--- config.mk ---
export PLATFORM = asap7
export DESIGN_NAME = settings_bank
export DESIGN_NICKNAME = d
export VERILOG_FILES = /design/src/rtl/settings_bank.sv
export SDC_FILE = /design/constraint.sdc
export NUM_CORES = 1
export LEC_CHECK = 0
export BUFFER_PORTS_ARGS = -buffer_cell BUFx2_ASAP7_75t_R
export CELL_PAD_IN_SITES_DETAIL_PLACEMENT = 1
export CELL_PAD_IN_SITES_GLOBAL_PLACEMENT = 1
export CORE_UTILIZATION = 46
export CORNER = BC
export CTS_BUF_LIST = BUFx16f_ASAP7_75t_R
export CTS_CLUSTER_SIZE = 12
export DETAILED_ROUTE_END_ITERATION = 8
export PLACE_DENSITY = 0.95
export SLEW_MARGIN = 30
export SYNTH_ARGS = -nofsm -noshare
export SYNTH_HDL_FRONTEND = slang
export SYNTH_SLANG_ARGS = --single-unit
--- constraint.sdc ---
# times in ps, capacitances in fF
create_clock -name clk -period 448 [get_ports clk]
set_input_delay 22.4 -clock clk [delete_from_list [all_inputs] [get_ports clk]]
set_output_delay 22.4 -clock clk [all_outputs]
set_load 1 [all_outputs]
--- src/rtl/settings_bank.sv ---
// Runtime configuration bank: menu/edit/error FSM over NUM_ITEMS bounded values.
// seg_data packs eight 5-bit display codes (0-15 hex digits, 16 blank, 17 dash, 18 S, 19 T).
module settings_bank #(
    parameter int unsigned                  NUM_ITEMS   = 4,
    parameter int unsigned                  VAL_W       = 8,
    parameter logic [NUM_ITEMS*VAL_W-1:0]   ITEM_MIN    = 32'h009C_E105,
    parameter logic [NUM_ITEMS*VAL_W-1:0]   ITEM_MAX    = 32'h0364_1F0F,
    parameter logic [NUM_ITEMS*VAL_W-1:0]   ITEM_DEF    = 32'h0200_090A,
    parameter logic [NUM_ITEMS-1:0]         ITEM_SIGNED = 4'b0110,
    parameter int unsigned                  ERR_HOLD    = 50_000_000,
    parameter logic [2:0]                   MODE_STR_ID = 3'd4,
    parameter logic [2:0]                   ERR_STR_ID  = 3'd5
) (
    input  logic                         clk,
    input  logic                         rst_n,
    input  logic                         start_en,
    input  logic [VAL_W-1:0]             sw_val,
    input  logic                         btn_confirm,
    input  logic                         btn_esc,
    output logic [NUM_ITEMS*VAL_W-1:0]   cfg_vals,
    output logic                         cfg_update,
    output logic [2:0]                   cfg_update_idx,
    output logic                         settings_done,
    output logic                         sender_str,
    output logic [2:0]                   sender_str_id,
    input  logic                         sender_ready,
    input  logic                         sender_done,
    output logic [39:0]                  seg_data,
    output logic [7:0]                   seg_blink
);

    localparam int unsigned CntW = (ERR_HOLD > 1) ? $clog2(ERR_HOLD) : 1;

    localparam logic [4:0] CodeE     = 5'h0E;
    localparam logic [4:0] CodeBlank = 5'h10;
    localparam logic [4:0] CodeDash  = 5'h11;
    localparam logic [4:0] CodeS     = 5'h12;
    localparam logic [4:0] CodeT     = 5'h13;

    typedef enum logic [2:0] {StIdle, StWaitStr, StMenu, StEdit, StErr, StDone} state_e;

    state_e            state_q;
    logic [2:0]        idx_q;
    logic              conf_q, esc_q;
    logic [CntW-1:0]   err_cnt_q;
    logic              err_sent_q, err_seen_q;

    logic              conf_edge, esc_edge, cur_signed, in_range, neg, err_exit;
    logic [VAL_W-1:0]  cur_min, cur_max, mag;
    logic [9:0]        mag10;
    logic [3:0]        hund, tens, units;
    logic [39:0]       disp;
    logic [7:0]        blink;

    always_comb begin
        conf_edge  = btn_confirm & ~conf_q;
        esc_edge   = btn_esc & ~esc_q;
        cur_min    = '0;
        cur_max    = '0;
        cur_signed = 1'b0;
        for (int i = 0; i < NUM_ITEMS; i++) begin
            if (idx_q == 3'(i)) begin
                cur_min    = ITEM_MIN[i*VAL_W +: VAL_W];
                cur_max    = ITEM_MAX[i*VAL_W +: VAL_W];
                cur_signed = ITEM_SIGNED[i];
            end
        end
        if (cur_signed) begin
            in_range = ($signed(sw_val) >= $signed(cur_min)) &&
                       ($signed(sw_val) <= $signed(cur_max));
        end else begin
            in_range = (sw_val >= cur_min) && (sw_val <= cur_max);
        end

        neg   = cur_signed & sw_val[VAL_W-1];
        mag   = neg ? ((~sw_val) + VAL_W'(1)) : sw_val;
        mag10 = 10'(mag);
        hund  = 4'(mag10 / 10'd100);
        tens  = 4'((mag10 / 10'd10) % 10'd10);
        units = 4'(mag10 % 10'd10);

        // A pending error request must be answered before leaving ERR.
        err_exit = (err_cnt_q == '0) &&
                   (err_sent_q ? (err_seen_q | sender_done) : ~sender_ready);

        disp  = {8{CodeBlank}};
        blink = 8'h00;
        case (state_q)
            StMenu: disp = {CodeS, CodeE, CodeT, {5{CodeBlank}}};
            StEdit: begin
                disp  = {2'b00, idx_q, CodeDash, CodeBlank, CodeBlank,
                         (neg ? CodeDash : CodeBlank),
                         1'b0, hund, 1'b0, tens, 1'b0, units};
                blink = 8'h0F;
            end
            StErr: begin
                disp  = {CodeE, {7{CodeBlank}}};
                blink = 8'hFF;
            end
            default: ;
        endcase
    end

    always_ff @(posedge clk) begin
        if (!rst_n) begin
            state_q        <= StIdle;
            idx_q          <= '0;
            conf_q         <= 1'b0;
            esc_q          <= 1'b0;
            err_cnt_q      <= '0;
            err_sent_q     <= 1'b0;
            err_seen_q     <= 1'b0;
            cfg_vals       <= ITEM_DEF;
            cfg_update     <= 1'b0;
            cfg_update_idx <= '0;
            settings_done  <= 1'b0;
            sender_str     <= 1'b0;
            sender_str_id  <= '0;
            seg_data       <= {8{CodeBlank}};
            seg_blink      <= '0;
        end else begin
            conf_q     <= btn_confirm;
            esc_q      <= btn_esc;
            cfg_update <= 1'b0;
            sender_str <= 1'b0;
            if (!start_en) begin
                state_q       <= StIdle;
                settings_done <= 1'b0;
                seg_data      <= {8{CodeBlank}};
                seg_blink     <= '0;
            end else begin
                seg_data  <= disp;
                seg_blink <= blink;
                case (state_q)
                    StIdle: begin
                        if (sender_ready) begin
                            sender_str    <= 1'b1;
                            sender_str_id <= MODE_STR_ID;
                            state_q       <= StWaitStr;
                        end
                    end
                    StWaitStr: begin
                        if (sender_done) state_q <= StMenu;
                    end
                    StMenu: begin
                        if (esc_edge) begin
                            state_q       <= StDone;
                            settings_done <= 1'b1;
                        end else if (conf_edge && (32'(sw_val[2:0]) < NUM_ITEMS)) begin
                            idx_q   <= sw_val[2:0];
                            state_q <= StEdit;
                        end
                    end
                    StEdit: begin
                        if (esc_edge) begin
                            state_q <= StMenu;
                        end else if (conf_edge) begin
                            if (in_range) begin
                                for (int i = 0; i < NUM_ITEMS; i++) begin
                                    if (idx_q == 3'(i)) cfg_vals[i*VAL_W +: VAL_W] <= sw_val;
                                end
                                cfg_update     <= 1'b1;
                                cfg_update_idx <= idx_q;
                                state_q        <= StMenu;
                            end else begin
                                err_cnt_q  <= CntW'(ERR_HOLD - 1);
                                err_sent_q <= 1'b0;
                                err_seen_q <= 1'b0;
                                state_q    <= StErr;
                            end
                        end
                    end
                    StErr: begin
                        if (err_cnt_q != '0) err_cnt_q <= err_cnt_q - CntW'(1);
                        if (sender_done) err_seen_q <= 1'b1;
                        if (err_exit) begin
                            state_q <= StEdit;
                        end else if (!err_sent_q && sender_ready) begin
                            sender_str    <= 1'b1;
                            sender_str_id <= ERR_STR_ID;
                            err_sent_q    <= 1'b1;
                        end
                    end
                    StDone: settings_done <= 1'b1;
                    default: state_q <= StIdle;
                endcase
            end
        end
    end

endmodule

--- asap7_excerpts/config.mk ---
# Some lines of asap7/config.mk
# The design's config.mk overrides what is set with ?=.
export DONT_USE_CELLS          = *x1p*_ASAP7* *xp*_ASAP7*
export DONT_USE_CELLS          += SDF* ICG*
export MIN_ROUTING_LAYER       ?= M2
export MIN_CLK_ROUTING_LAYER   ?= M4
export MAX_ROUTING_LAYER       ?= M7
--- asap7_excerpts/tech.lef ---
# Some lines of asap7/lef/asap7_tech_1x_201209.lef
LAYER M2
  TYPE ROUTING ;
  DIRECTION HORIZONTAL ;
  WIDTH 0.018 ;
  PITCH 0.045 0.036 ;
END M2
LAYER M3
  TYPE ROUTING ;
  DIRECTION VERTICAL ;
  PITCH 0.036 ;
  WIDTH 0.018 ;
END M3
LAYER M4
  TYPE ROUTING ;
  DIRECTION HORIZONTAL ;
  PITCH 0.048 ;
  WIDTH 0.024 ;
END M4
LAYER M5
  TYPE ROUTING ;
  DIRECTION VERTICAL ;
  PITCH 0.048 ;
  WIDTH 0.024 ;
END M5
LAYER M6
  TYPE ROUTING ;
  DIRECTION HORIZONTAL ;
  PITCH 0.064 ;
  WIDTH 0.032 ;
END M6
LAYER M7
  TYPE ROUTING ;
  DIRECTION VERTICAL ;
  PITCH 0.064 ;
  WIDTH 0.032 ;
  TYPE ROUTING ;
  DIRECTION VERTICAL ;
END M7
# Some lines of asap7/lef/asap7sc7p5t_28_R_1x_220121a.lef
SITE asap7sc7p5t
  CLASS CORE ;
  SIZE 0.054 BY 0.270 ;
END asap7sc7p5t
--- asap7_excerpts/setRC.tcl ---
# Some lines of asap7/setRC.tcl
# kohm/um and fF/um, for estimates until the routed wires are extracted.
set_layer_rc -layer M2 -resistance 4.62311E-02 -capacitance 1.84542E-01
set_layer_rc -layer M3 -resistance 3.63251E-02 -capacitance 1.53955E-01
set_layer_rc -layer M4 -resistance 2.03083E-02 -capacitance 1.89434E-01
set_layer_rc -layer M5 -resistance 1.93005E-02 -capacitance 1.71593E-01
set_layer_rc -layer M6 -resistance 1.18619E-02 -capacitance 1.76146E-01
set_layer_rc -layer M7 -resistance 1.25311E-02 -capacitance 1.47030E-01
set_wire_rc -signal -resistance 3.23151E-02 -capacitance 1.73323E-01
set_wire_rc -clock -resistance 5.13971E-02 -capacitance 1.44549E-01
--- asap7_excerpts/cells.lib ---
/* Excerpt of the cell library that the flow read, with its values unchanged. It holds, for a
   selection of cell families, the type with the most total area after synthesis (run 1). It also
   covers part of the worst setup path after synthesis (run 1). Some of that path's arcs have their
   delay table, with only the index points near the path's slews and loads. Where several tables fit
   an arc's edges, the slowest sets its delay; tables that set no delay on this path are left out.
   All files have the units and conditions of the first. Everything else is left out. */
/* asap7/lib/NLDM/asap7sc7p5t_AO_RVT_FF_nldm_211120.lib.gz */
library (asap7sc7p5t_AO_RVT_FF_nldm_211120) {
  delay_model : table_lookup;
  capacitive_load_unit (1,ff);
  leakage_power_unit : "1pW";
  time_unit : "1ps";
  voltage_unit : "1V";
  input_threshold_pct_fall : 50;
  input_threshold_pct_rise : 50;
  nom_temperature : 0;
  nom_voltage : 0.77;
  output_threshold_pct_fall : 50;
  output_threshold_pct_rise : 50;
  slew_lower_threshold_pct_fall : 10;
  slew_lower_threshold_pct_rise : 10;
  slew_upper_threshold_pct_fall : 90;
  slew_upper_threshold_pct_rise : 90;
  operating_conditions (PVT_0P77V_0C) {
    process : 1;
    temperature : 0;
    voltage : 0.77;
  }
  lu_table_template (delay_template_7x7_x1) {
    variable_1 : input_net_transition;
    variable_2 : total_output_net_capacitance;
  }
  cell (AOI211x1_ASAP7_75t_R) {
    area : 0.17496;
    pin (Y) {
      direction : output;
      function : "(!A1 * !B * !C) + (!A2 * !B * !C)";
      max_capacitance : 46.08;
      timing () {
        related_pin : "B";
        timing_sense : negative_unate;
        timing_type : combinational;
        when : "(!A1 * A2 * !C)";
        cell_rise (delay_template_7x7_x1) {
          index_1 ("5, 10, 20");
          index_2 ("1.44, 2.88, 5.76");
          values ( \
            "12.1395, 17.6404, 28.5354", \
            "13.2972, 18.8207, 29.7336", \
            "15.5187, 21.1629, 32.1186" \
          );
        }
      }
    }
    pin (A1) {
      direction : input;
      capacitance : 0.91577;
    }
    pin (A2) {
      direction : input;
      capacitance : 0.997;
    }
    pin (B) {
      direction : input;
      capacitance : 0.975073;
    }
    pin (C) {
      direction : input;
      capacitance : 1.05968;
    }
  }
}
/* asap7/lib/NLDM/asap7sc7p5t_INVBUF_RVT_FF_nldm_220122.lib.gz */
library (asap7sc7p5t_INVBUF_RVT_FF_nldm_211120) {
  lu_table_template (delay_template_7x7_x1) {
    variable_1 : input_net_transition;
    variable_2 : total_output_net_capacitance;
  }
  cell (BUFx2_ASAP7_75t_R) {
    area : 0.0729;
    leakage_power () {
      value : 86.9786;
    }
    pin (Y) {
      direction : output;
      function : "A";
      max_capacitance : 92.16;
    }
    pin (A) {
      direction : input;
      capacitance : 0.577042;
    }
  }
  cell (BUFx6f_ASAP7_75t_R) {
    area : 0.1458;
    pin (Y) {
      direction : output;
      function : "A";
      max_capacitance : 184.32;
      timing () {
        related_pin : "A";
        timing_sense : positive_unate;
        timing_type : combinational;
        cell_fall (delay_template_7x7_x1) {
          index_1 ("10, 20");
          index_2 ("5.76, 11.52");
          values ( \
            "14.9841, 17.745", \
            "18.0847, 20.795" \
          );
        }
      }
    }
    pin (A) {
      direction : input;
      capacitance : 1.33316;
    }
  }
  cell (INVx1_ASAP7_75t_R) {
    area : 0.04374;
    leakage_power () {
      value : 32.6162;
    }
    pin (Y) {
      direction : output;
      function : "!A";
      max_capacitance : 46.08;
    }
    pin (A) {
      direction : input;
      capacitance : 0.683716;
    }
  }
}
/* asap7/lib/NLDM/asap7sc7p5t_OA_RVT_FF_nldm_211120.lib.gz */
library (asap7sc7p5t_OA_RVT_FF_nldm_211120) {
  lu_table_template (delay_template_7x7_x1) {
    variable_1 : input_net_transition;
    variable_2 : total_output_net_capacitance;
  }
  cell (OA211x2_ASAP7_75t_R) {
    area : 0.11664;
    pin (Y) {
      direction : output;
      function : "(A1 * B * C) + (A2 * B * C)";
      max_capacitance : 92.16;
      timing () {
        related_pin : "C";
        timing_sense : positive_unate;
        timing_type : combinational;
        when : "(A1 * A2 * B)";
        cell_fall (delay_template_7x7_x1) {
          index_1 ("5, 10");
          index_2 ("1.44, 2.88, 5.76");
          values ( \
            "27.1437, 30.0481, 34.6625", \
            "28.6706, 31.5883, 36.2155" \
          );
        }
      }
    }
    pin (A1) {
      direction : input;
      capacitance : 0.541166;
    }
    pin (A2) {
      direction : input;
      capacitance : 0.570419;
    }
    pin (B) {
      direction : input;
      capacitance : 0.437017;
    }
    pin (C) {
      direction : input;
      capacitance : 0.447261;
    }
  }
  cell (OA21x2_ASAP7_75t_R) {
    area : 0.10206;
    leakage_power () {
      value : 118.393;
    }
    pin (Y) {
      direction : output;
      function : "(A1 * B) + (A2 * B)";
      max_capacitance : 92.16;
    }
    pin (A1) {
      direction : input;
      capacitance : 0.618357;
    }
    pin (A2) {
      direction : input;
      capacitance : 0.64849;
    }
    pin (B) {
      direction : input;
      capacitance : 0.636321;
    }
  }
}
/* asap7/lib/NLDM/asap7sc7p5t_SIMPLE_RVT_FF_nldm_211120.lib.gz */
library (asap7sc7p5t_SIMPLE_RVT_FF_nldm_250407) {
  lu_table_template (delay_template_7x7) {
    variable_1 : input_net_transition;
    variable_2 : total_output_net_capacitance;
  }
  cell (AND3x1_ASAP7_75t_R) {
    area : 0.08748;
    cell_leakage_power : 64.4823;
    leakage_power () {
      value : 64.4823;
    }
    pin (Y) {
      direction : output;
      function : "(A * B * C)";
      max_capacitance : 46.08;
    }
    pin (A) {
      direction : input;
      capacitance : 0.653322;
    }
    pin (B) {
      direction : input;
      capacitance : 0.612447;
    }
    pin (C) {
      direction : input;
      capacitance : 0.645417;
    }
  }
  cell (AND3x2_ASAP7_75t_R) {
    area : 0.10206;
    pin (Y) {
      direction : output;
      function : "(A * B * C)";
      max_capacitance : 92.16;
      timing () {
        related_pin : "C";
        timing_sense : positive_unate;
        timing_type : combinational;
        cell_fall (delay_template_7x7) {
          index_1 ("20, 40, 80");
          index_2 ("1.44, 2.88, 5.76");
          values ( \
            "18.0464, 20.1897, 23.9197", \
            "22.7813, 25.0381, 28.8488", \
            "29.2382, 31.6785, 35.6239" \
          );
        }
      }
    }
    pin (A) {
      direction : input;
      capacitance : 0.654126;
    }
    pin (B) {
      direction : input;
      capacitance : 0.612335;
    }
    pin (C) {
      direction : input;
      capacitance : 0.645518;
    }
  }
  cell (OR5x1_ASAP7_75t_R) {
    area : 0.11664;
    pin (Y) {
      direction : output;
      function : "(A) + (B) + (C) + (D) + (E)";
      max_capacitance : 46.08;
      timing () {
        related_pin : "E";
        timing_sense : positive_unate;
        timing_type : combinational;
        cell_fall (delay_template_7x7) {
          index_1 ("5, 10");
          index_2 ("0.72, 1.44, 2.88, 5.76");
          values ( \
            "31.5083, 34.6834, 39.835, 48.3359", \
            "32.3439, 35.5111, 40.6736, 49.1681" \
          );
        }
      }
    }
    pin (A) {
      direction : input;
      capacitance : 0.56734;
    }
    pin (B) {
      direction : input;
      capacitance : 0.522478;
    }
    pin (C) {
      direction : input;
      capacitance : 0.520474;
    }
    pin (D) {
      direction : input;
      capacitance : 0.52088;
    }
    pin (E) {
      direction : input;
      capacitance : 0.561649;
    }
  }
  cell (XNOR2x2_ASAP7_75t_R) {
    area : 0.16038;
    pin (Y) {
      direction : output;
      function : "(A * B) + (!A * !B)";
      max_capacitance : 92.16;
      timing () {
        related_pin : "A";
        timing_sense : negative_unate;
        timing_type : combinational;
        when : "!B";
        cell_fall (delay_template_7x7) {
          index_1 ("20, 40");
          index_2 ("1.44, 2.88");
          values ( \
            "28.2334, 30.7988", \
            "31.4746, 34.0404" \
          );
        }
      }
    }
    pin (A) {
      direction : input;
      capacitance : 1.08224;
    }
    pin (B) {
      direction : input;
      capacitance : 1.01434;
    }
  }
}
/* asap7/lib/NLDM/asap7sc7p5t_SEQ_RVT_FF_nldm_220123.lib */
library (asap7sc7p5t_SEQ_RVT_FF_nldm_220123) {
  lu_table_template (delay_template_7x7) {
    variable_1 : input_net_transition;
    variable_2 : total_output_net_capacitance;
  }
  cell (DFFHQNx1_ASAP7_75t_R) {
    area : 0.2916;
    leakage_power () {
      value : 150.698;
    }
    pin (QN) {
      direction : output;
      function : "IQN";
      max_capacitance : 46.08;
      timing () {
        related_pin : "CLK";
        timing_sense : non_unate;
        timing_type : rising_edge;
        cell_rise (delay_template_7x7) {
          index_1 ("5, 10, 20");
          index_2 ("1.44, 2.88");
          values ( \
            "37.0862, 42.5329", \
            "38.6193, 44.0722", \
            "41.225, 46.6707" \
          );
        }
      }
    }
    pin (CLK) {
      direction : input;
      capacitance : 0.52201;
    }
    pin (D) {
      direction : input;
      capacitance : 0.62135;
    }
    ff (IQN,IQNN) {
      clocked_on : "CLK";
      next_state : "!D";
    }
  }
}
* Yosys cells after proc, flatten, opt, wreduce, memory -nomap -nowiden
Cells that the tools add are included.
Word-level totals: bits in latches 0, logic and storage cells 141, memories 0, memory bits (read-only) 0, output and inout bits 89, bits in writable memories 0, bits of input ports 15, register bits after elaboration 125
Operators by class: bitwise operators 14, divide/modulo/power cells 4, reduce and logical (&&, ||, !) cells 27, muxes and demuxes 50, add/sub/neg operators 2, $lt $le $gt $ge 5, multipliers 0, equality and inequality tests 21, shift-type cells 0
Operators with widths (number):
- case mux 40 bit (3 select lines) | 1
- two-way mux 26 bit | 4
- two-way mux 8 bit | 7
- case mux 26 bit (2 select lines) | 1
- AND reduction 6 bit | 7
- two-way mux 3 bit | 12
- logical NOT 26 bit | 1
- nonzero test 26 bit | 1
- subtractor 26 x 1 -> 26 bit, second input constant | 1
- inequality test 2 bit, second input constant | 11
- case mux 3 bit (6 select lines) | 1
- two-way mux 1 bit | 17
- >= comparator 8 bit | 2
- less-or-equal comparator 8 bit | 2
- case mux 8 bit (2 select lines) | 1
- == test 3 x 2 -> 1 bit, second input constant | 4
- divider 8 x 4 -> 10 bit, second input constant | 1
- divider 8 x 7 -> 10 bit, second input constant | 1
- remainder unit 10 x 4 -> 10 bit, second input constant | 1
- remainder unit 8 x 4 -> 10 bit, second input constant | 1
- AND reduction 5 bit | 2
- NOT 1 bit | 9
- adder 8 x 1 -> 8 bit, second input constant | 1
- NOT 8 bit | 1
- 17 further kinds | 33

* Longest topological paths before layout
Gate-level depths: netlist (run 1).
depth in word-level cells 12, gate-level depth with buffers 12, gate-level depth less buffers 9

* Worst setup path after synthesis (run 1)
No wires, ideal clock.
kind reg2reg, start point register idx_q[1], end point register seg_data[10], arrival time 279.4 ps, cell stages (with the launch flop) 11, required time 432.9 ps, setup time 15.1 ps, buffers on the path 2, clock period less this slack 294.5 ps, setup slack 153.5 ps, path through DFFHQNx1 BUFx2 XNOR2x2 OR5x1 AND3x2 BUFx6f OA211x2 OA21x2 AOI211x1 OA21x2 OA21x2
On the way: word-level cells in the longest chain between the ends 8, elaborated cells on any way between the ends 10, classes of those cells div: 1; eq/ne: 3; mux: 5; bitwise: 1
RTL lines:
- from (decl) | RTL line 43 | logic [2:0] idx_q;
- from (signal assigned) | RTL line 150 | idx_q <= sw_val[2:0];
- == test 3 x 1 -> 1 bit | RTL line 62 | if (idx_q == 3'(i)) begin
- two-way mux 1 bit (2 in series) | RTL line 62
- two-way mux 1 bit (*) | RTL line 62
- AND 1 bit (*) | RTL line 75 | neg = cur_signed & sw_val[VAL_W-1];
- two-way mux 8 bit (*) | RTL line 76 | mag = neg ? ((~sw_val) + VAL_W'(1)) : sw_val;
- divider 8 x 7 -> 10 bit (*) | RTL line 78 | hund = 4'(mag10 / 10'd100);
- case mux 40 bit (3 select lines) (*) | RTL line 88 | case (state_q)
- to (signal assigned) | RTL line 119 | seg_data <= {8{CodeBlank}};
- to (signal assigned) | RTL line 129 | seg_data <= {8{CodeBlank}};
- to (signal assigned) | RTL line 132 | seg_data <= disp;
- to (decl) | RTL line 28 | output logic [39:0] seg_data,
Every way passes the cells marked *; elsewhere a longest branch is shown, timed or not. A chain may end at the register's enable or synchronous reset.

* Worst setup path after layout (run 1)
start point register idx_q[2], end point register cfg_vals[25]
On the way: word-level cells in the longest chain between the ends 9, elaborated cells on any way between the ends 23, classes of those cells order compare: 4; eq/ne: 3; mux: 12; reduce/logical: 4
RTL lines:
- logical NOT 3 bit | RTL line 62
- two-way mux 3 bit or two-way mux 4 bit (tied branches) | RTL line 62
- two-way mux 8 bit (3 in series) | RTL line 62
- >= comparator 8 bit, or another cell as far along | RTL line 72 | in_range = (sw_val >= cur_min) && (sw_val <= cur_max);
- logical AND 1 bit (on tied branches) | RTL line 72, 69
- two-way mux 1 bit | RTL line 68 | if (cur_signed) begin
- AND reduction 6 bit (no source line) (*)
- to (signal, indexed assignment) | RTL line 160 | if (idx_q == 3'(i)) cfg_vals[i*VAL_W +: VAL_W] <= sw_val;
- to (decl) | RTL line 20 | output logic [NUM_ITEMS*VAL_W-1:0] cfg_vals,
Marks and branches as above.

* The excerpt's cells in the synthesized netlist (run 1)
Instances and area:
- DFFHQNx1 | number 98, area 28.577 um2
- OA21x2 | number 50, area 5.103 um2
- AND3x1 | number 52, area 4.549 um2
- OA211x2 | number 38, area 4.432 um2
- INVx1 | number 92, area 4.024 um2
- BUFx2 | number 52, area 3.791 um2
- XNOR2x2 | number 17, area 2.726 um2
- AOI211x1 | number 4, area 0.700 um2
- OR5x1 | number 5, area 0.583 um2
- BUFx6f | number 2, area 0.292 um2
- AND3x2 | number 1, area 0.102 um2
- types not in the excerpt (30) | number 246, area 24.859 um2
- total | number 657, area 79.738 um2

* Worst setup path after synthesis (run 1), arc by arc
No wires, ideal clock.
Start of the path: kind reg2reg, clock arrival at the launching flip-flop 0.0 ps
Arc by arc:
- DFFHQNx1 | timing arc CLK to QN, edges rise to rise, input slew 0.0 ps, fanout 2, output load 1.50 fF, cell delay 35.8 ps
- BUFx2 | timing arc A to Y, edges rise to rise, input slew 17.7 ps, fanout 10, output load 8.34 fF, cell delay 26.3 ps
- XNOR2x2 | timing arc A to Y, edges rise to fall, input slew 27.6 ps, fanout 2, output load 1.21 fF, cell delay 29.1 ps
- OR5x1 | timing arc E to Y, edges fall to fall, input slew 8.3 ps, fanout 3, output load 2.43 fF, cell delay 38.8 ps
- AND3x2 | timing arc C to Y, edges fall to fall, input slew 20.4 ps, fanout 5, output load 5.02 fF, cell delay 23.1 ps
- BUFx6f | timing arc A to Y, edges fall to fall, input slew 15.3 ps, fanout 10, output load 7.42 fF, cell delay 17.4 ps
- OA211x2 | timing arc C to Y, edges fall to fall, input slew 9.9 ps, fanout 1, output load 0.65 fF, cell delay 27.0 ps
- OA21x2 | timing arc A2 to Y, edges fall to fall, input slew 9.3 ps, fanout 1, output load 0.98 fF, cell delay 17.3 ps
- AOI211x1 | timing arc B to Y, edges fall to rise, input slew 7.0 ps, fanout 6, output load 4.95 fF, cell delay 25.9 ps
- OA21x2 | timing arc A1 to Y, edges rise to rise, input slew 50.6 ps, fanout 1, output load 0.65 fF, cell delay 24.3 ps
- OA21x2 | timing arc A2 to Y, edges rise to rise, input slew 7.5 ps, fanout 1, output load 0.62 fF, cell delay 14.5 ps
End of the path: arrival time 279.4 ps, required time 432.9 ps, setup slack 153.5 ps

==> results of run 1 <==
metrics by stage:
stage,std cells,utilization
after floorplan,670,-
after global placement,796,0.500
after detailed placement,796,0.500
after CTS,814,0.524
after global routing,814,0.524
final,814,0.524
kinds of logic (layout without fill, tap and decap cells):
family                   after synthesis  after routing  share of synthesized area
AND/OR/NAND/NOR                      208            208                      0.242
buffers and inverters                150            198                      0.106
AO/OA/AOI/OAI                        174            174                      0.242
adder cells (fa/ha/maj)                1              1                    0.00165
XOR/XNOR                              24             24                     0.0485
flip-flops                            98             98                      0.358
other                                  2             15                    0.00110
layout by cell type, fill, tap and decap left out, types with 17 or more instances in the layout:
cell type	synthesis	final
DFFHQNx1	98	98
INVx1	92	94
BUFx2	52	90
AND3x1	52	52
OA21x2	50	50
AND2x2	43	43
AO21x1	43	43
OA211x2	38	38
NAND2x1	30	30
OR3x1	25	25
XNOR2x2	17	17
power by group through the flow:
stage          sequential [mW]  combinational (mW)  clock [mW]
2_1_floorplan            0.366               0.160           0
3_3_place_gp             0.369               0.167           0
6_report                 0.360               0.173       0.357
3_5_place_dp             0.369               0.170           0
4_1_cts                  0.361               0.172       0.359
5_1_grt                  0.360               0.179       0.370
layer usage:
metal | vias up | track usage
M7 | - | 0
M6 | 0 | 0
M5 | 0 | 0.0282
M4 | 51 | 0.0262
M3 | 367 | 0.191
M2 | 3153 | 0.211
M1 | 2311 | -
worst min-delay path: stages:
cell	delay (ps)
BUFx2	10
BUFx2	14
AND2x2	14
area by class of cell:
cell class | count | area share
Clock inverter | 5 | 0.00311
Multi-Input combinational cell | 407 | 0.479
Inverter | 92 | 0.0452
Tie cell | 15 | 0.00737
Timing Repair Buffer | 90 | 0.0737
Sequential cell | 98 | 0.321
Clock buffer | 11 | 0.0396
Tap cell | 96 | 0.0314
registers in the layout, summed over array words and instances (netlist names):
name / flops
sender_str_id: 2
err_seen_q: 1
cfg_update: 1
settings_done: 1
cfg_vals: 32
err_cnt_q: 26
state_q: 3
seg_blink: 2
conf_q: 1
esc_q: 1
seg_data: 20
cfg_update_idx: 3
sender_str: 1
err_sent_q: 1
idx_q: 3
worst paths after layout:
kind	startpoint	to	cells after the start	slack (ps)
max	idx_q[2]$_SDFFE_PN0P_	cfg_vals[25]$_SDFFE_PN1P_	9	113
max reg2reg	idx_q[2]$_SDFFE_PN0P_	cfg_vals[25]$_SDFFE_PN1P_	9	113
min reg2reg	cfg_vals[13]$_SDFFE_PN0P_	cfg_vals[13]$_SDFFE_PN0P_	1	38
min	btn_esc	esc_q$_SDFF_PN0_	3	11
==> metrics.md, run 1 <==
| Metric | Value |
|---|---|
| Leak | 61.9 nW |
| Clock sink count | 98 |
| P_sw | 0.230 mW |
| Seq cells post-synth | 98 |
| Fin crit period | 335 ps |
| Share of cells above drive strength 1 | 0.391 |
| # DRC | 0 |
| Clk pwr share | 0.401 |
| HPWL after detailed placement | 1310 um |
| MaxCap Viol Count | 0 |
| Routed Antenna Nets | 0 |
| CTS-repair resized insts | 0 |
| Max incr delay on CP | 58 ps |
| H-tree levels | 3 |
| Final hold slack | 10.8 ps |
| Setup TNS | 0 ps |
| CTS Buffer Depth | 2 |
| P_int | 0.661 mW |
| Rows | 48 |
| Ports | 104 |
| Via count | 5882 |
| Worst slew margin | 0.494 |
| First-pass GRT wire length | 2820 um |
| Vias in the first global route | 5698 |
| Pins Over Slew Limit | 0 |
| M3 wire len | 864 um |
| Total Power | 0.890 mW |
| Switching Fraction | 0.258 |
| Crit-path cells | INVx1, OR3x1, AO221x1, AOI22x1, OA211x2, AND2x2, NAND3x1, OR2x2, AO21x1 |
| Post-Syn Area per Cell | 0.121 um2 |
| CP bufs+invs | 1 |
| Core area | 170 um2 |
| Reg area | 28.6 um2 |
| Initial Utilization | 0.469 |
| Power share of the combinational group | 0.194 |
| Seq/Total Area, Yosys | 0.358 |
| Routed len/inst | 2.18 um |
| Most common cell in the netlist | DFFHQNx1 |
| Top layer in use | M5 |
| DP Area | 85.1 um2 |
| Crit path capture type | flop |
| Period utilization | 0.748 |
| Die width | 15.2 um |
| Initial DRC Count | 178 |
| CP Class | flop to flop |
| Measured slew at the worst slew-check pin | 162 ps |
| Drt pass-1 iters | 4 |
| Synth top area share | 0.358 |
| Synth Instances | 657 |
| Synth top area cells | DFFHQNx1, OA21x2, AND3x1 |
| CTS root buf | BUFx16f |
| Share of flip-flops with an asynchronous set or reset | 0 |
| Antenna diodes | 0 |
| Die area | 230 um2 |
| Pwr per Cell Area | 10000 nW/um2 |
| Hold crit path type | primary input to flop |
| Pre-CTS WS | 116 ps |
| Final setup violation count | 0 |
| Clock skew | 3.80 ps |
| Port bufs | 88 |
| Multi-input gate area | 42.6 um2 |
| Largest area contributor in the netlist | DFFHQNx1 |
| Arrival @ worst endpoint | 362 ps |
| Clock latency on the worst-skew pair | 39 ps |
| Post-CTS setup buffer count | 0 |
| Slowest cell on crit path | DFFHQNx1 |
| Startpoint Class | flop |
| Tot GR Track Use | 0.0939 |
| Post-synth top cells | DFFHQNx1, INVx1, AND3x1, BUFx2, OA21x2 |
| DR vias/cell | 7.23 |
| Grt total ovfl | 0 |
| Flop pwr share | 0.405 |
| Area growth from synthesis to layout | 11.7% |
| Crit-path leading delay family | simple AND/OR/NAND/NOR gates |
| Post-route worst setup slack | 113 ps |
| Status | completed |
| M2 Routed Length | 678 um |
| CP required | 475 ps |
| CTS Buf Count | 9 |
| M4 routed WL | 173 um |
| Final nets | 728 |
| Fmax | 2.98 GHz |
| Mapped Area | 79.7 um2 |
| Critical path peak fanout | 22 |
| TritonCTS clock tree | built |
| Worst VDD drop | 4.08 mV |
| Die Y | 15.2 um |
| Fillers | 1205 |
| RSZ-0062 raised after global routing | no |
| GP Congestion | 0.573 |
| CTS Hold Bufs | 2 |
| Largest net degree at the start of global routing | 59 |
| Post-route design area | 89.0 um2 |
| Clock slew at reported path FFs | 10 ps |
| Synth warn | 1 |
| Synth unique cells | 41 |
| Final Hold Fails | 0 |
| Main synth FF type | DFFHQNx1 |
| WL final | 1770 um |
Power figures use the tool's default switching activity.
==> run 2: changes to the inputs <==
Settings changed: CORE_UTILIZATION 46 to 40, PLACE_DENSITY 0.95 to 0.9.
Clock period 448 ps to 269 ps, I/O delays scaled along.
==> run 2 against run 1 <==
The flow now finishes with violations (negative setup slack). Global-route usage is 0.14 points higher. Cell area rose by 15%. Die area is 13% higher. Clock skew decreased by 0.23 ps. Setup slack worse by 130 ps. Highest routed layer is now M7. Clock power grew 59%. Critical path depth rose by 1. Sequential power is 65% higher. Combinational power grew 110%. Largest power group unchanged. Register-to-register slack worse by 130 ps. First-iteration DRC count down 39%.
==> metrics.md, run 2 (synthesis gave the netlist of run 1 again) <==
| Metric | Value |
|---|---|
| Status | finished, violations left (was completed) |
| Violated checks | negative setup slack |
| Initial Utilization | 0.412 (was 0.469) |
| Share of cells above drive strength 1 | 0.505 (was 0.391) |
| Fmax | 3.53 GHz (was 2.98 GHz) |
| # DRC | 0 (unchanged) |
| Core area | 193 um2 (was 170 um2) |
| Rows | 51 (was 48) |
| RSZ-0062 raised after global routing | yes (was no) |
| Pwr per Cell Area | 14900 nW/um2 (was 10000 nW/um2) |
| CTS root buf | BUFx16f (unchanged) |
| WL final | 2190 um (was 1770 um) |
| Die Y | 16.1 um (was 15.2 um) |
| Critical path peak fanout | 5 (was 22) |
| Post-route worst setup slack | -14.5 ps (was 113 ps) |
| Routed len/inst | 2.33 um (was 2.18 um) |
| Hold_sp | sw_val[5] (was btn_esc) |
| Grt total ovfl | 0 (unchanged) |
| Worst hold stages | 2 (was 3) |
| MaxCap Viol Count | 0 (unchanged) |
| Drt pass-1 iters | 4 (unchanged) |
| CTS Buffer Depth | 2 (unchanged) |
| Fin crit period | 283 ps (was 335 ps) |
| Switching Fraction | 0.268 (was 0.258) |
| TritonCTS clock tree | built (unchanged) |
| Pins Over Slew Limit | 0 (unchanged) |
| Die width | 16.1 um (was 15.2 um) |
| Clock skew | 3.57 ps (was 3.80 ps) |
| Clock sink count | 98 (unchanged) |
| Largest regs | cfg_vals x32, err_cnt_q x26, seg_data x20 (unchanged) |
| Hold path endpoint | cfg_vals[21]$_SDFFE_PN0P_ (was esc_q$_SDFF_PN0_) |
| Worst VDD drop | 6.15 mV (was 4.08 mV) |
| Max reg flops | 32 (unchanged) |
| Via count | 6669 (was 5882) |
| Final Hold Fails | 0 (unchanged) |
| FF-to-FF setup slack | -14 ps (was 113 ps) |
| Most frequent cells in the layout | DFFHQNx1, BUFx3, BUFx2 (was DFFHQNx1, INVx1, BUFx2) |
| Largest net degree at the start of global routing | 58 (was 59) |
| CTS Buf Count | 9 (unchanged) |
| Arrival @ worst endpoint | 311 ps (was 362 ps) |
| Reg with most FFs | cfg_vals (unchanged) |
| First-pass GRT wire length | 3220 um (was 2820 um) |
| Flop pwr share | 0.388 (was 0.405) |
| DR vias/cell | 7.09 (was 7.23) |
| H-tree levels | 3 (unchanged) |
| Final setup violation count | 19 (was 0) |
| Area growth from synthesis to layout | 28.8% (was 11.7%) |
| Antenna diodes | 0 (unchanged) |
| Final hold slack | 4.54 ps (was 10.8 ps) |
| Routed Antenna Nets | 0 (unchanged) |
| Post-route design area | 103 um2 (was 89.0 um2) |
| Power share of the combinational group | 0.241 (was 0.194) |
| Hold crit path type | primary input to flop (unchanged) |
| Reg area | 28.6 um2 (about the same) |
| GP Congestion | 0.544 (was 0.573) |
| Clk pwr share | 0.372 (was 0.401) |
| CP Class | flop to flop (unchanged) |
| Die area | 260 um2 (was 230 um2) |
| Worst slew margin | 0.607 (was 0.494) |
| P_sw | 0.410 mW (was 0.230 mW) |
| Ports | 104 (unchanged) |
| CP required | 297 ps (was 475 ps) |
| Multi-input gate area | 44.7 um2 (was 42.6 um2) |
| Final nets | 849 (was 728) |
| Crit path capture type | flop (unchanged) |
| Tot GR Track Use | 0.0953 (was 0.0939) |
| Clock latency on the worst-skew pair | 39 ps (about the same) |
| Initial DRC Count | 108 (was 178) |
| Leak | 79.4 nW (was 61.9 nW) |
| R2r startpoint | idx_q[1]$_SDFFE_PN0P_ (was idx_q[2]$_SDFFE_PN0P_) |
| Measured slew at the worst slew-check pin | 126 ps (was 162 ps) |
| P_int | 1.12 mW (was 0.661 mW) |
| Clock slew at reported path FFs | 10 ps (about the same) |
| R2r worst-path depth | 10 (was 9) |
| Fillers | 1326 (was 1205) |
| Port bufs | 88 (unchanged) |
| Period utilization | 1.05 (was 0.748) |
| DP Area | 92.9 um2 (was 85.1 um2) |
| Vias in the first global route | 6309 (was 5698) |
| HPWL after detailed placement | 1420 um (was 1310 um) |
| RR Endpoint | seg_data[1]$_SDFF_PN0_ (was cfg_vals[25]$_SDFFE_PN1P_) |
| Startpoint Class | flop (unchanged) |
[run 2: cell types whose count changed in the layout (fill, tap and decap cells not counted), moves of 3 or more]
cell and change:
AND2x2 -8, AND2x4 +8, AND3x1 -4, AND3x4 +3, BUFx3 +97, BUFx6f +20
INVx1 -3, INVx2 +3, NAND2x1 -6, NAND2x2 +6, NAND3x1 -3, NAND3x2 +3
[run 2: how the worst max path moves through the flow]
stage	startpoint	endpoint	slack, ps	cells after the start
floorplan	idx_q[0]$_SDFFE_PN0P_	seg_data[3]$_SDFF_PN0_	-14	10
global placement	idx_q[2]$_SDFFE_PN0P_	seg_data[3]$_SDFF_PN0_	-9	9
detailed placement	idx_q[1]$_SDFFE_PN0P_	seg_data[3]$_SDFF_PN0_	-12	9
CTS	idx_q[1]$_SDFFE_PN0P_	seg_data[3]$_SDFF_PN0_	-7	9
global route	idx_q[1]$_SDFFE_PN0P_	seg_data[6]$_SDFF_PN0_	-19	10
finish	idx_q[1]$_SDFFE_PN0P_	seg_data[1]$_SDFF_PN0_	-14	10
[run 2: stage by stage]
stage,power [mW],utilization,worst slack (ps),cells,TNS (ps)
3_3_place_gp,0.931,0.480,-8.58,883,-64.6
4_1_cts,1.51,0.518,-7.39,927,-41.1
2_1_floorplan,0.878,-,-13.8,670,-82.6
3_5_place_dp,0.936,0.480,-12.4,883,-153
6_report,1.53,0.531,-14.5,941,-101
5_1_grt,1.56,0.531,-18.7,941,-307
[run 2: cell type report]
type / instances / area share
clock buffer: 10 / 0.0312
tie: 15 / 0.00639
inverter: 92 / 0.0395
tap: 102 / 0.0290
sequential: 98 / 0.278
clock inverter: 6 / 0.00355
multi-input combinational: 409 / 0.436
timing repair buffer: 209 / 0.176
[run 2: power by group through the flow]
stage,clock network (mW),registers (mW),logic [mW]
4_1_cts,0.572,0.594,0.345
3_3_place_gp,0,0.609,0.323
2_1_floorplan,0,0.609,0.269
3_5_place_dp,0,0.609,0.327
5_1_grt,0.586,0.594,0.380
6_report,0.569,0.593,0.369
[run 2: repair_timing]
| item | 4_1_cts | 5_1_grt |
|---|---|---|
| gates cloned | 3 | 0 |
| setup buffers | 23 | 12 |
| hold endpoints to repair | 2 | 2 |
| pin swaps | 33 | 23 |
| resized for setup | 19 | 28 |
| endpoints found under the setup margin | 21 | 32 |
| hold buffers | 2 | 2 |
[run 2: routing by layer]
layer / GRT usage / wire length [um]
M7: 0 / 5
M6: 0 / 0
M2: 0.206 / 792
M4: 0.0288 / 202
M5: 0.0261 / 59
M3: 0.200 / 1130
[run 2: worst max-delay path, cell delays in order, from the launching register on]
cell and delay [ps]:
DFFHQNx1 46, XNOR2x2 30, OR5x2 41, AND3x4 27, BUFx6f 14, NAND2x1 12, OR4x1 15, AND4x1 22
OA21x2 23, AND3x1 21, OA31x2 19
==> run 3: changes to the inputs <==
Settings changed: CORE_UTILIZATION 40 to 24, GPL_ROUTABILITY_DRIVEN set to 0, PLACE_DENSITY 0.9 to 0.64.
==> run 3 against run 2 <==
The flow still finishes with violations (negative setup slack). Sequential share of layout area up 0.35 points. Clock power up 4.0%. Cell area down 1.3%. Count of clock-buffer cells in the layout unchanged. Routed wire length down 8.6%. Critical endpoint is now seg_data[3]$_SDFF_PN0_. Largest cell class unchanged. Largest power group unchanged.
==> metrics.md, run 3 (synthesis gave the netlist of run 1 again) <==
| Metric | Value |
|---|---|
| Final setup violation count | 6 (was 19) |
| WL final | 2000 um (was 2190 um) |
| CTS Buffer Depth | 2 (unchanged) |
| First-pass GRT wire length | 3060 um (was 3220 um) |
| DR vias/cell | 6.55 (was 7.09) |
| Most common cell after layout, fill and taps aside | DFFHQNx1 |
| CTS root buf | BUFx16f (unchanged) |
| Worst VDD drop | 5.96 mV (was 6.15 mV) |
| Clock sink count | 98 (unchanged) |
| Via count | 6234 (was 6669) |
| Period utilization | 1.03 (was 1.05) |
| Port bufs | 88 (unchanged) |
| FF-to-FF setup slack | -7 ps (was -14 ps) |
| Fmax | 3.63 GHz (was 3.53 GHz) |
| Antenna diodes | 0 (unchanged) |
| Final Hold Fails | 0 (unchanged) |
| Final core occ | 0.308 (was 0.531) |
| H-tree levels | 3 (unchanged) |
| Clock latency on the worst-skew pair | 41 ps (was 39 ps) |
| Worst slew margin | 0.645 (was 0.607) |
| Reg with most FFs | cfg_vals (unchanged) |
| CP required | 302 ps (was 297 ps) |
| Core area | 329 um2 (was 193 um2) |
| Crit-path cells | XNOR2x2, OR5x1, AO32x1, AO22x1, OA211x2, OA211x2, OR2x2, AND2x2, OA21x2 (was XNOR2x2, OR5x2, AND3x4, BUFx6f, NAND2x1, OR4x1, AND4x1, OA21x2, AND3x1, OA31x2) |
| Die area | 409 um2 (was 260 um2) |
| MaxCap Viol Count | 0 (unchanged) |
| Vias in the first global route | 5954 (was 6309) |
| R2r startpoint | idx_q[1]$_SDFFE_PN0P_ (unchanged) |
| Ports | 104 (unchanged) |
| Pwr per Cell Area | 15200 nW/um2 (was 14900 nW/um2) |
| Post-route worst setup slack | -6.86 ps (was -14.5 ps) |
| Routed Antenna Nets | 0 (unchanged) |
| Rows | 67 (was 51) |
| RSZ-0062 raised after global routing | yes (unchanged) |
| CP Class | flop to flop (unchanged) |
| DP Area | 93.9 um2 (was 92.9 um2) |
| Clock slew at reported path FFs | 12 ps (was 10 ps) |
| Fin crit period | 276 ps (was 283 ps) |
| Max incr delay on CP | 45 ps (was 46 ps) |
| Clock skew | 4.85 ps (was 3.57 ps) |
| Pins Over Slew Limit | 0 (unchanged) |
| Leak | 75.4 nW (was 79.4 nW) |
| CTS Buf Count | 9 (unchanged) |
| Slowest cell on crit path | DFFHQNx1 (unchanged) |
| Hold_sp | sender_ready (was sw_val[5]) |
| R2r worst-path depth | 9 (was 10) |
| Routed len/inst | 2.10 um (was 2.33 um) |
| Share of cells above drive strength 1 | 0.484 (was 0.505) |
| RR Endpoint | seg_data[3]$_SDFF_PN0_ (was seg_data[1]$_SDFF_PN0_) |
| Initial Utilization | 0.242 (was 0.412) |
| Status | finished, violations left (unchanged) |
| Die width | 20.2 um (was 16.1 um) |
| Drt pass-1 iters | 4 (unchanged) |
| TritonCTS clock tree | built (unchanged) |
| Violated checks | negative setup slack (unchanged) |
| Worst hold stages | 4 (was 2) |
| Final hold slack | 1.55 ps (was 4.54 ps) |
| Tot GR Track Use | 0.0593 (was 0.0953) |
| Largest net degree at the start of global routing | 58 (unchanged) |
| Startpoint Class | flop (unchanged) |
| Crit path capture type | flop (unchanged) |
| Hold crit path type | primary input to flop (unchanged) |
| Measured slew at the worst slew-check pin | 113 ps (was 126 ps) |
| Final nets | 828 (was 849) |
| HPWL after detailed placement | 1520 um (was 1420 um) |
| Pre-CTS WS | -15.1 ps (was -12.4 ps) |
| Critical path peak fanout | 4 (was 5) |
| Most frequent cells in the layout | DFFHQNx1, BUFx2, INVx1 (was DFFHQNx1, BUFx3, BUFx2) |
| Largest regs | cfg_vals x32, err_cnt_q x26, seg_data x20 (unchanged) |
| Max reg flops | 32 (unchanged) |
| Post-route design area | 101 um2 (was 103 um2) |
| Initial DRC Count | 131 (was 108) |
| # DRC | 0 (unchanged) |
| Die Y | 20.2 um (was 16.1 um) |
| Area growth from synthesis to layout | 27.1% (was 28.8%) |
| Most frequent CP cell | OA211x2 |
| Hold path endpoint | err_sent_q$_SDFFE_PN0P_ (was cfg_vals[21]$_SDFFE_PN0P_) |
| Grt total ovfl | 0 (unchanged) |
| Arrival @ worst endpoint | 309 ps (was 311 ps) |
run 3: how the worst max path moves through the flow:
stage / from / end / slack (ps) / cells past startpoint
6_report: idx_q[1]$_SDFFE_PN0P_ / seg_data[3]$_SDFF_PN0_ / -7 / 9
5_1_grt: idx_q[1]$_SDFFE_PN0P_ / seg_data[6]$_SDFF_PN0_ / -12 / 11
4_1_cts: idx_q[1]$_SDFFE_PN0P_ / seg_data[1]$_SDFF_PN0_ / -4 / 9
3_5_place_dp: idx_q[1]$_SDFFE_PN0P_ / seg_data[10]$_SDFF_PN0_ / -15 / 9
3_3_place_gp: sw_val[4] / seg_data[7]$_SDFF_PN0_ / -12 / 10
2_1_floorplan: idx_q[0]$_SDFFE_PN0P_ / seg_data[3]$_SDFF_PN0_ / -14 / 10
run 3: layout make-up:
class                      count  area (um2)
multi-input combinational    409        44.4
timing repair buffer         188        16.0
sequential                    98        28.6
tie                           15       0.656
tap                          134        3.91
clock buffer                  10        3.21
inverter                      92        4.05
clock inverter                 6       0.481
fill                        1822         228
run 3: where the power goes:
part | internal, mW | switching (mW)
combinational | 0.195 | 0.165
sequential | 0.580 | 0.0118
clock | 0.350 | 0.243
total | 1.12 | 0.420
run 3: critical path, delay by kind of cell (launching register included):
kind,cells,cell delay [ps]
and+or+nand+nor,3,75
xor gates and xnor gates,1,28
DFF,1,45
AOI/OAI and AO/OA,5,120
run 3: metal layers:
metal / up-vias / global-route usage / wire length (um)
M1: 2512 / - / -
M2: 3417 / 0.139 / 888
M3: 242 / 0.115 / 929
M4: 63 / 0.0179 / 124
M5: 0 / 0.0164 / 60
M6: 0 / 0 / 0
M7: - / 0 / 0
run 3: through the flow:
stage	TNS, ps	total power, mW	std cells
global route	-85.7	1.59	952
global placement	-88.7	0.938	914
CTS	-12.1	1.54	946
floorplan	-82.6	0.878	670
finish	-26.0	1.54	952
detailed placement	-108	0.939	914
run 3: timing repair:
item / 4_1_cts / 5_1_grt
endpoints found under the hold margin: 2 / 0
setup endpoints to repair: 9 / 45
setup buffers: 10 / 6
resized for setup: 13 / 22
pin swaps: 22 / 34
cloned: 2 / 2
hold buffers: 4 / 0
